<file path="config.mk">
export PLATFORM = ihp-sg13g2
export DESIGN_NAME = tile_config_loader_flat
export DESIGN_NICKNAME = d
export VERILOG_FILES = /design/src/rtl/tile_config_loader_if.sv /design/src/rtl/tile_config_loader.sv /design/src/flat_wrapper.sv
export SDC_FILE = /design/constraint.sdc
export NUM_CORES = 1
export LEC_CHECK = 0
export ABC_AREA = 1
export ABC_CLOCK_PERIOD_IN_PS = 2720
export BUFFER_PORTS_ARGS = -buffer_cell sg13g2_buf_4
export CAP_MARGIN = 20
export CORE_ASPECT_RATIO = 1.75
export CORE_UTILIZATION = 45
export DETAILED_ROUTE_END_ITERATION = 7
export PLACE_DENSITY = 0.67
export SKIP_CTS_REPAIR_TIMING = 1
export SYNTH_ARGS = -nofsm -noshare
export SYNTH_HDL_FRONTEND = slang
export SYNTH_SLANG_ARGS = --single-unit
</file>
<file path="constraint.sdc">
create_clock -name clock -period 2.72 [get_ports clock]
set_clock_uncertainty 0.05 [all_clocks]
set_input_delay 0.272 -clock clock [delete_from_list [all_inputs] [get_ports clock]]
set_output_delay 0.272 -clock clock [all_outputs]
set_load 0.02 [all_outputs]
</file>
<file path="src/rtl/tile_config_loader_if.sv">
// tile_config_loader_if
// Purpose : groups the fabric-side configuration bus of one tile config loader.
// Signals : config_start  - one-cycle frame start pulse
//           config_enable - shift enable, one shift per cycle while high
//           config_in     - serial data, bit l feeds lane l
//           config_commit - shadow-latch request (CONFIG_SHADOW_EN builds)
//           config_out    - per-lane daisy-chain output
//           config_data   - configuration bus to the logic tile
//           config_done   - frame complete
//           config_error  - sticky commit-before-done flag
// Modports: master drives the bus (fabric side), slave is the loader.
interface tile_config_loader_if #(
  parameter int CONFIG_WIDTH = 524,
  parameter int LANES        = 1
);
  logic                    config_start;
  logic                    config_enable;
  logic [LANES-1:0]        config_in;
  logic                    config_commit;
  logic [LANES-1:0]        config_out;
  logic [CONFIG_WIDTH-1:0] config_data;
  logic                    config_done;
  logic                    config_error;

  modport master (
    output config_start, config_enable, config_in, config_commit,
    input  config_out, config_data, config_done, config_error
  );

  modport slave (
    input  config_start, config_enable, config_in, config_commit,
    output config_out, config_data, config_done, config_error
  );
endinterface

</file>
<file path="src/rtl/tile_config_loader.sv">
// tile_config_loader
// Purpose : loads a tile configuration frame over LANES parallel serial
//           sub-chains, counts shifts from config_start, flags completion and
//           exposes per-lane daisy-chain outputs for cascading tiles.
// Ports   : clock  - rising-edge clock
//           nreset - synchronous active-low reset
//           cfg    - tile_config_loader_if.slave configuration bus
// Option  : define CONFIG_SHADOW_EN to drive config_data from a shadow
//           register updated by config_commit (with config_error reporting).
//           Undefined: config_data is the shift register, commit ignored,
//           config_error tied low.
module tile_config_loader #(
  parameter int CONFIG_WIDTH = 524,
  parameter int LANES        = 1
) (
  input  logic                 clock,
  input  logic                 nreset,
  tile_config_loader_if.slave  cfg
);

  localparam int DEPTH = CONFIG_WIDTH / LANES;
  localparam int CNT_W = $clog2(DEPTH + 1);
  localparam logic [CNT_W-1:0] DEPTH_C = CNT_W'(DEPTH);

  if ((CONFIG_WIDTH % LANES) != 0) begin : g_width_check
    $error("tile_config_loader: CONFIG_WIDTH must be a multiple of LANES");
  end

  typedef enum logic [1:0] {
    IDLE = 2'd0,
    LOAD = 2'd1,
    DONE = 2'd2
  } state_t;

  state_t                  r_state, w_state_next;
  logic [CNT_W-1:0]        r_cnt, w_cnt_next;
  logic                    r_done, w_done_next;
  logic [CONFIG_WIDTH-1:0] r_sr, w_sr_next;

  // Each lane is an independent chain: new bit enters at the lane's LSB.
  for (genvar l = 0; l < LANES; l++) begin : g_lane
    if (DEPTH == 1) begin : g_single
      assign w_sr_next[l*DEPTH] = cfg.config_in[l];
    end else begin : g_chain
      assign w_sr_next[l*DEPTH +: DEPTH] =
        {r_sr[l*DEPTH +: DEPTH-1], cfg.config_in[l]};
    end
    assign cfg.config_out[l] = r_sr[l*DEPTH + DEPTH - 1];
  end

  // Data always passes through, independent of the frame state.
  always_ff @(posedge clock) begin
    if (!nreset) begin
      r_sr <= '0;
    end else if (cfg.config_enable) begin
      r_sr <= w_sr_next;
    end
  end

  always_ff @(posedge clock) begin
    if (!nreset) begin
      r_state <= IDLE;
      r_cnt   <= '0;
      r_done  <= 1'b0;
    end else begin
      r_state <= w_state_next;
      r_cnt   <= w_cnt_next;
      r_done  <= w_done_next;
    end
  end

  always_comb begin
    w_state_next = r_state;
    w_cnt_next   = r_cnt;
    w_done_next  = r_done;
    if (cfg.config_start) begin
      // A shift coincident with start is the first counted shift of the new
      // frame; for a one-deep frame that shift already completes it.
      w_cnt_next = cfg.config_enable ? CNT_W'(1) : '0;
      if (cfg.config_enable && (DEPTH == 1)) begin
        w_state_next = DONE;
        w_done_next  = 1'b1;
      end else begin
        w_state_next = LOAD;
        w_done_next  = 1'b0;
      end
    end else begin
      case (r_state)
        IDLE: begin
          w_cnt_next  = '0;
          w_done_next = 1'b0;
        end
        LOAD: begin
          if (cfg.config_enable) begin
            w_cnt_next = r_cnt + CNT_W'(1);
            if (w_cnt_next == DEPTH_C) begin
              w_state_next = DONE;
              w_done_next  = 1'b1;
            end
          end
        end
        DONE: begin
          w_cnt_next  = DEPTH_C;
          w_done_next = 1'b1;
        end
        default: begin
          w_state_next = IDLE;
          w_cnt_next   = '0;
          w_done_next  = 1'b0;
        end
      endcase
    end
  end

  assign cfg.config_done = r_done;

`ifdef CONFIG_SHADOW_EN
  logic [CONFIG_WIDTH-1:0] r_shadow;
  logic                    r_error;

  // Start has priority over commit: a commit in the start cycle is dropped.
  always_ff @(posedge clock) begin
    if (!nreset) begin
      r_shadow <= '0;
      r_error  <= 1'b0;
    end else if (cfg.config_start) begin
      r_error <= 1'b0;
    end else if (cfg.config_commit) begin
      if (r_done) begin
        r_shadow <= r_sr;
      end else begin
        r_error <= 1'b1;
      end
    end
  end

  assign cfg.config_data  = r_shadow;
  assign cfg.config_error = r_error;
`else
  logic w_unused_commit;
  assign w_unused_commit  = cfg.config_commit;
  assign cfg.config_data  = r_sr;
  assign cfg.config_error = 1'b0;
`endif

endmodule

</file>
<file path="src/flat_wrapper.sv">
// flat-port wrapper written by rule: the top's interface ports become plain ports
module tile_config_loader_flat 
#(
  parameter int CONFIG_WIDTH = 524,
  parameter int LANES        = 1
)
  (clock, nreset, cfg_config_start, cfg_config_enable, cfg_config_in, cfg_config_commit, cfg_config_out, cfg_config_data, cfg_config_done, cfg_config_error);
  tile_config_loader_if #(.CONFIG_WIDTH(CONFIG_WIDTH), .LANES(LANES)) cfg_i ();
  input  logic clock;
  input  logic nreset;
  input wire logic [$bits(cfg_i.config_start)-1:0] cfg_config_start;
  input wire logic [$bits(cfg_i.config_enable)-1:0] cfg_config_enable;
  input wire logic [$bits(cfg_i.config_in)-1:0] cfg_config_in;
  input wire logic [$bits(cfg_i.config_commit)-1:0] cfg_config_commit;
  output wire logic [$bits(cfg_i.config_out)-1:0] cfg_config_out;
  output wire logic [$bits(cfg_i.config_data)-1:0] cfg_config_data;
  output wire logic [$bits(cfg_i.config_done)-1:0] cfg_config_done;
  output wire logic [$bits(cfg_i.config_error)-1:0] cfg_config_error;
  assign cfg_i.config_start = cfg_config_start;
  assign cfg_i.config_enable = cfg_config_enable;
  assign cfg_i.config_in = cfg_config_in;
  assign cfg_i.config_commit = cfg_config_commit;
  assign cfg_config_out = cfg_i.config_out;
  assign cfg_config_data = cfg_i.config_data;
  assign cfg_config_done = cfg_i.config_done;
  assign cfg_config_error = cfg_i.config_error;
  tile_config_loader #(.CONFIG_WIDTH(CONFIG_WIDTH), .LANES(LANES)) u_core (.clock(clock), .nreset(nreset), .cfg(cfg_i));
endmodule
</file>
==> metrics.md, run 1 <==
| Metric | Value |
|---|---|
| DRT Pass-1 Iters | `5` |
| Total GRT Usage | `0.1089` |
| Area share of the largest cell type after synthesis | `0.6703` |
| Syn Std Cell Area | `39,240 um^2` |
| Simple-Gate Fraction of Synth Area | `0.01003` |
| Power Density | `371.6 nW/um^2` |
| Internal power | `17.09 mW` |
| Initial core utilization | `0.4570` |
| Yosys warnings | `1` |
| Finished Core Util | `0.6515` |
| Violated checks | `max-fanout violations` |
| Xor/xnor cell area share of the yosys netlist | `0.0007397` |
| Post-synthesis compound-gate area fraction | `0.2468` |
| Register area share after synthesis | `0.6703` |
| Crit path arrival time | `1.68 ns` |
| Final setup viols | `0` |
| Leakage | `2301 nW` |
| Fmax | `0.6509 GHz` |
| Synth area leader | `dfrbpq_1` |
| Vias per inst | `5.388` |
| Area occupied by registers | `26,310 um^2` |
| Critical path class | `input pin to flop` |
| CP required | `2.87 ns` |
| Main combinational cell family by area after synthesis | `compound AO/OA/AOI/OAI gates` |
| Crit path buffers/inverters | `8` |
| Vias in the first global route | `18,540` |
| Worst Hold Class | `input pin to flop` |
| Worst Hold Slack | `0.1033 ns` |
| Synthesized netlist cell count | `2,107` |
| RSZ-0062 raised after global routing | `false` |
| Die footprint | `109,900 um^2` |
| # Max-Cap Violations | `0` |
| Layout Cell Area excl Fill | `55,940 um^2` |
| Period utilization | `0.5648` |
| Pin count of the biggest net entering global routing | `17` |
| Crit-path max FO | `8` |
| CP endpoint kind | `flop` |
| Slew @ Worst Pin | `0.3038 ns` |
| Routed length per instance | `27.74 um` |
| Worst setup SP type | `input pin` |
| Final total power | `20.79 mW` |
| Sw frac | `0.1776` |
| Clock transition at path regs | `0.02 ns` |
| Post-DP HPWL | `75,710 um` |
| FF+latch count, synth | `537` |
| Setup TNS | `0 ns` |
| Share of cells above drive strength 1 | `0.1900` |
| Multi-input gate area | `10,110 um^2` |
| Fin nets | `3,357` |
| Detail Route Antenna Nets | `0` |
| Core box area | `85,870 um^2` |
| DR DRC count | `0` |
| Worst-Skew Late Latency | `0.32 ns` |
| Gate power share | `0.077` |
| Wirelength, routed | `93,300 um` |
| Worst setup margin | `1.184 ns` |
| First-pass GRT wire length | `139,800 um` |
| Finished Layout Cells | `3,363` |
| Commonest non-fill, non-tap cell in the layout | `a21oi_1` |
| Top post-synthesis cells by area | `dfrbpq_1, a21oi_1, o21ai_1` |
| CTS sink count | `537` |
| Slowest cell on crit path | `buf_1` |
| CP most frequent cell | `buf_1` |
| Well-Tap Cells | `0` |
| Initial detailed-routing violation count | `995` |
| Area post-placement | `51,490 um^2` |
| Row count | `102` |
| Period minus WS final | `1.536 ns` |
| Slowest stage delay, CP | `0.19 ns` |
| FILL cells | `4,157` |
| N_diodes | `0` |
| Clock Power Share | `0.369` |
| Via Count | `18,120` |
| Placed Cells | `3,264` |
| Die Span Y | `425.7 um` |
| Avg Cell Area, Syn | `18.63 um^2` |
| CTS tree | `done` |
| Syn-to-layout area delta | `42.55%` |
| Fin. max-slew vios | `0` |
| Post-place setup slack | `0.8477 ns` |
| Port bufs | `530` |
| Mux contribution to synthesized area | `0` |
| Critical-path cell list | `buf_4 > buf_1 > buf_1 > buf_1 > buf_1 > buf_1 > buf_1 > buf_1 > o21ai_1 > a21oi_1` |
| Antenna violations before repair | `0` |
| Sw power | `3.691 mW` |
| Seq pwr share | `0.553` |
| CP delay by family, top | `buffers and inverters` |
| Relative slew slack | `0.8788` |
| IO Count | `533` |
| Grt total ovfl | `0` |
| Post-synth cell types | `25` |
| CTS Buffer Depth | `3` |
| Final Hold Violating Endpoints | `0` |
| CTS Buf Count | `85` |
| Worst VDD drop | `8.503 mV` |
| Clock root buffer | `buf_16` |
| Htree depth | `4` |
| Final GP Congestion | `0.6038` |
| Chip Width | `258.2 um` |
| Commonest non-fill, non-tap cells in the layout | `a21oi_1, dfrbpq_1, tiehi, buf_4, o21ai_1` |
| Max-fanout violation count | `1` |
| Status | `complete, but fails checks` |
[synthesized netlist by cell type, drive strengths merged]
cell      n
xnor2     2
o21ai   526
nor4      1
a21oi   540
nand3     7
inv     276
tielo     1
nand2    21
nor2b     1
a21o      1
nor3      4
buf     178
and3      1
nand2b    1
nand4     2
nor2      6
dfrbpq  537
nand3b    1
tiehi     1
[power groups by stage]
stage	combinational, mW	sequential [mW]	clock [mW]
after floorplan	0.535	11.7	0
after global placement	1.57	11.6	0
after detailed placement	1.59	11.6	0
after CTS	1.60	11.5	7.74
after global routing	1.76	11.5	8.02
final	1.61	11.5	7.68
[cell families (layout without fill, tap and decap cells)]
group | after synthesis | in the layout
other | 2 | 538
flip-flops | 537 | 537
AND/OR/NAND/NOR | 45 | 45
buffers and inverters | 454 | 1174
AO/OA/AOI/OAI | 1067 | 1067
XOR/XNOR | 2 | 2
[state kept, by name, summed over array words and instances, names as in the netlist]
register and flops:
u_core.cfg.config_data 524, u_core.r_cnt 10, u_core.r_state 2, u_core.cfg.config_done 1
[worst paths after layout]
path | endpoint | slack [ns] | from | cells after the start
max | u_core.cfg.config_data[417]$_SDFFE_PN0P_ | 1.18 | cfg_config_enable | 10
min | u_core.cfg.config_data[127]$_SDFFE_PN0P_ | 0.10 | cfg_config_enable | 2
max reg2reg | u_core.cfg.config_done$_SDFFE_PP0P_ | 1.42 | u_core.r_cnt[0]$_SDFFE_PN0P_ | 8
min reg2reg | u_core.r_cnt[1]$_SDFFE_PN0P_ | 0.25 | u_core.r_cnt[1]$_SDFFE_PN0P_ | 2
[final cells by class]
type                            instances  share of cell area
Multi-Input combinational cell       1114              0.1807
Clock buffer                           98             0.07946
Tie cell                              538             0.06980
Sequential cell                       537              0.4703
Timing Repair Buffer                  799              0.1728
Clock inverter                          1          0.00009730
Inverter                              276             0.02689
[layer usage]
metal	track usage	wire length (um)
Metal4	0.0003045	1852
Metal3	0.1770	43180
Metal2	0.2651	48240
Metal5	0	25
Note: power is estimated with default switching activity, not from simulation.
==> run 2: changes to the inputs <==
--- a/config.mk
+++ b/config.mk
@@ -6,7 +6,7 @@
 export NUM_CORES = 1
 export LEC_CHECK = 0
 export ABC_AREA = 1
-export ABC_CLOCK_PERIOD_IN_PS = 2720
+export ABC_CLOCK_PERIOD_IN_PS = 1600
 export BUFFER_PORTS_ARGS = -buffer_cell sg13g2_buf_4
 export CAP_MARGIN = 20
 export CORE_ASPECT_RATIO = 1.75
==> constraint.sdc (replaced) <==
create_clock -name clock -period 1.6 [get_ports clock]
set_clock_uncertainty 0.05 [all_clocks]
set_input_delay 0.16 -clock clock [delete_from_list [all_inputs] [get_ports clock]]
set_output_delay 0.16 -clock clock [all_outputs]
set_load 0.02 [all_outputs]
==> run 2 against run 1 <==
The run still ends with max-fanout violations unresolved. Die area stayed put. Final area is 1.1% higher. Total power is 70% higher. Clock power is 69% higher. Sequential power is 70% higher. Hold slack better by 0.0086 ns. Flip-flop and latch count stayed put. Clock-buffer cell count stayed put. Final cell count is 1.4% higher. Largest cell class unchanged.
==> metrics.md, run 2 (synthesis results as in run 1) <==
| Metric | Value |
|---|---|
| Status | `complete, but fails checks` |
| Violated checks | `max-fanout violations` |
| Finished Core Util | `0.6589` |
| Wirelength, routed | `93,620 um` |
| CTS tree | `done` |
| Via Count | `18,170` |
| Hold depth | `3` |
| Reg-to-Reg End | `u_core.cfg.config_done$_SDFFE_PP0P_` |
| Final total power | `35.38 mW` |
| Vias per inst | `5.331` |
| Clock transition at path regs | `0.02 ns` |
| Die Span Y | `425.7 um` |
| Core box area | `85,870 um^2` |
| Share of cells above drive strength 1 | `0.1992` |
| Chip Width | `258.2 um` |
| Detail Route Antenna Nets | `0` |
| CTS Buf Count | `85` |
| Setup TNS | `0 ns` |
| Period minus WS final | `1.342 ns` |
| # Max-Cap Violations | `0` |
| First-pass GRT wire length | `139,800 um` |
| Clock root buffer | `buf_16` |
| Final GP Congestion | `0.5972` |
| Worst Hold Slack | `0.1119 ns` |
| Die footprint | `109,900 um^2` |
| IO Count | `533` |
| Fin nets | `3,403` |
| Fmax | `0.7453 GHz` |
| Syn-to-layout area delta | `44.18%` |
| Row count | `102` |
| Crit path arrival time | `1.49 ns` |
| Period utilization | `0.8386` |
| Worst setup SP type | `flop` |
| R2R setup slack | `0.26 ns` |
| Final Hold Violating Endpoints | `0` |
| Antenna violations before repair | `0` |
| Power Density | `625.3 nW/um^2` |
| Post-DP HPWL | `76,580 um` |
| Port bufs | `530` |
| Initial core utilization | `0.4570` |
| DRT Pass-1 Iters | `5` |
| Crit-path max FO | `6` |
| Worst VDD drop | `8.943 mV` |
| Flip-flop count of the largest register after layout | `524` |
| Vias in the first global route | `18,700` |
| Hold Crit Start | `cfg_config_enable` |
| DR DRC count | `0` |
| Final setup viols | `0` |
| Fin. max-slew vios | `0` |
| Worst-case reg-to-reg path depth | `8` |
| Routed length per instance | `27.46 um` |
| Worst r2r src | `u_core.r_cnt[0]$_SDFFE_PN0P_` |
| Worst Hold Class | `input pin to flop` |
| Initial detailed-routing violation count | `856` |
| Total GRT Usage | `0.1087` |
| Well-Tap Cells | `0` |
| Max-fanout violation count | `1` |
| Htree depth | `4` |
| Critical path class | `flop to flop` |
| Commonest non-fill, non-tap cells in the layout | `a21oi_1, dfrbpq_1, tiehi, buf_4, o21ai_1` |
| CTS Buffer Depth | `3` |
| N_diodes | `0` |
| Pin count of the biggest net entering global routing | `17` |
| Relative slew slack | `0.8794` |
| RSZ-0062 raised after global routing | `false` |
| Worst-Skew Late Latency | `0.32 ns` |
| Hold EP | `u_core.cfg.config_data[129]$_SDFFE_PN0P_` |
| CP required | `1.75 ns` |
| CTS sink count | `537` |
| Leakage | `2286 nW` |
| Grt total ovfl | `0` |
| Slew @ Worst Pin | `0.3025 ns` |
| Commonest non-fill, non-tap cell in the layout | `a21oi_1` |
| CP endpoint kind | `flop` |
-- run 2: per-stage QoR --
stage	std cells	worst slack, ns	cell area (um^2)
3_5_place_dp	3308	0.2162	52100
3_3_place_gp	3308	0.2594	52100
4_1_cts	3407	0.2790	56550
5_1_grt	3409	0.1162	56580
6_report	3409	0.2583	56580
2_1_floorplan	2643	0.4723	43130
-- run 2: metal layers --
metal	wire length (um)	global-route usage	vias up
Metal5	0	0	-
Metal4	1404	0.001142	0
Metal3	43430	0.1783	240
Metal2	48790	0.2616	8247
Metal1	-	-	9685
-- run 2: area by class of cell --
| type | instances | area (um^2) |
|---|---|---|
| multi-input cells | 1114 | 10110 |
| tie cells | 538 | 3905 |
| clock inverters | 1 | 5.443 |
| fillers | 4066 | 29290 |
| inverters | 276 | 1504 |
| repair buffers | 845 | 10310 |
| flip-flops and latches | 537 | 26310 |
| clock buffers | 98 | 4445 |
-- run 2: critical path, cell delays in order (launching register included) --
cell	delay, ns
dfrbpq_1	0.21
nand2_2	0.10
nor3_2	0.18
nand3_1	0.24
a21oi_1	0.12
nand2_1	0.07
nor2_2	0.07
nand3_1	0.11
nand3_1	0.07
-- run 2: worst max-delay path by stage --
stage                                      start                                       end  slack [ns]
finish              u_core.r_cnt[0]$_SDFFE_PN0P_       u_core.cfg.config_done$_SDFFE_PP0P_        0.26
global route        u_core.r_cnt[0]$_SDFFE_PN0P_       u_core.cfg.config_done$_SDFFE_PP0P_        0.12
CTS                 u_core.r_cnt[0]$_SDFFE_PN0P_       u_core.cfg.config_done$_SDFFE_PP0P_        0.28
detailed placement             cfg_config_enable  u_core.cfg.config_data[169]$_SDFFE_PN0P_        0.22
global placement               cfg_config_enable  u_core.cfg.config_data[169]$_SDFFE_PN0P_        0.26
floorplan           u_core.r_cnt[0]$_SDFFE_PN0P_       u_core.cfg.config_done$_SDFFE_PP0P_        0.47
-- run 2: power breakdown --
group          switching, mW  internal (mW)  total, mW
Sequential             0.440           19.1       19.6
Clock                   4.15           8.88       13.0
Combinational           1.67           1.12       2.79
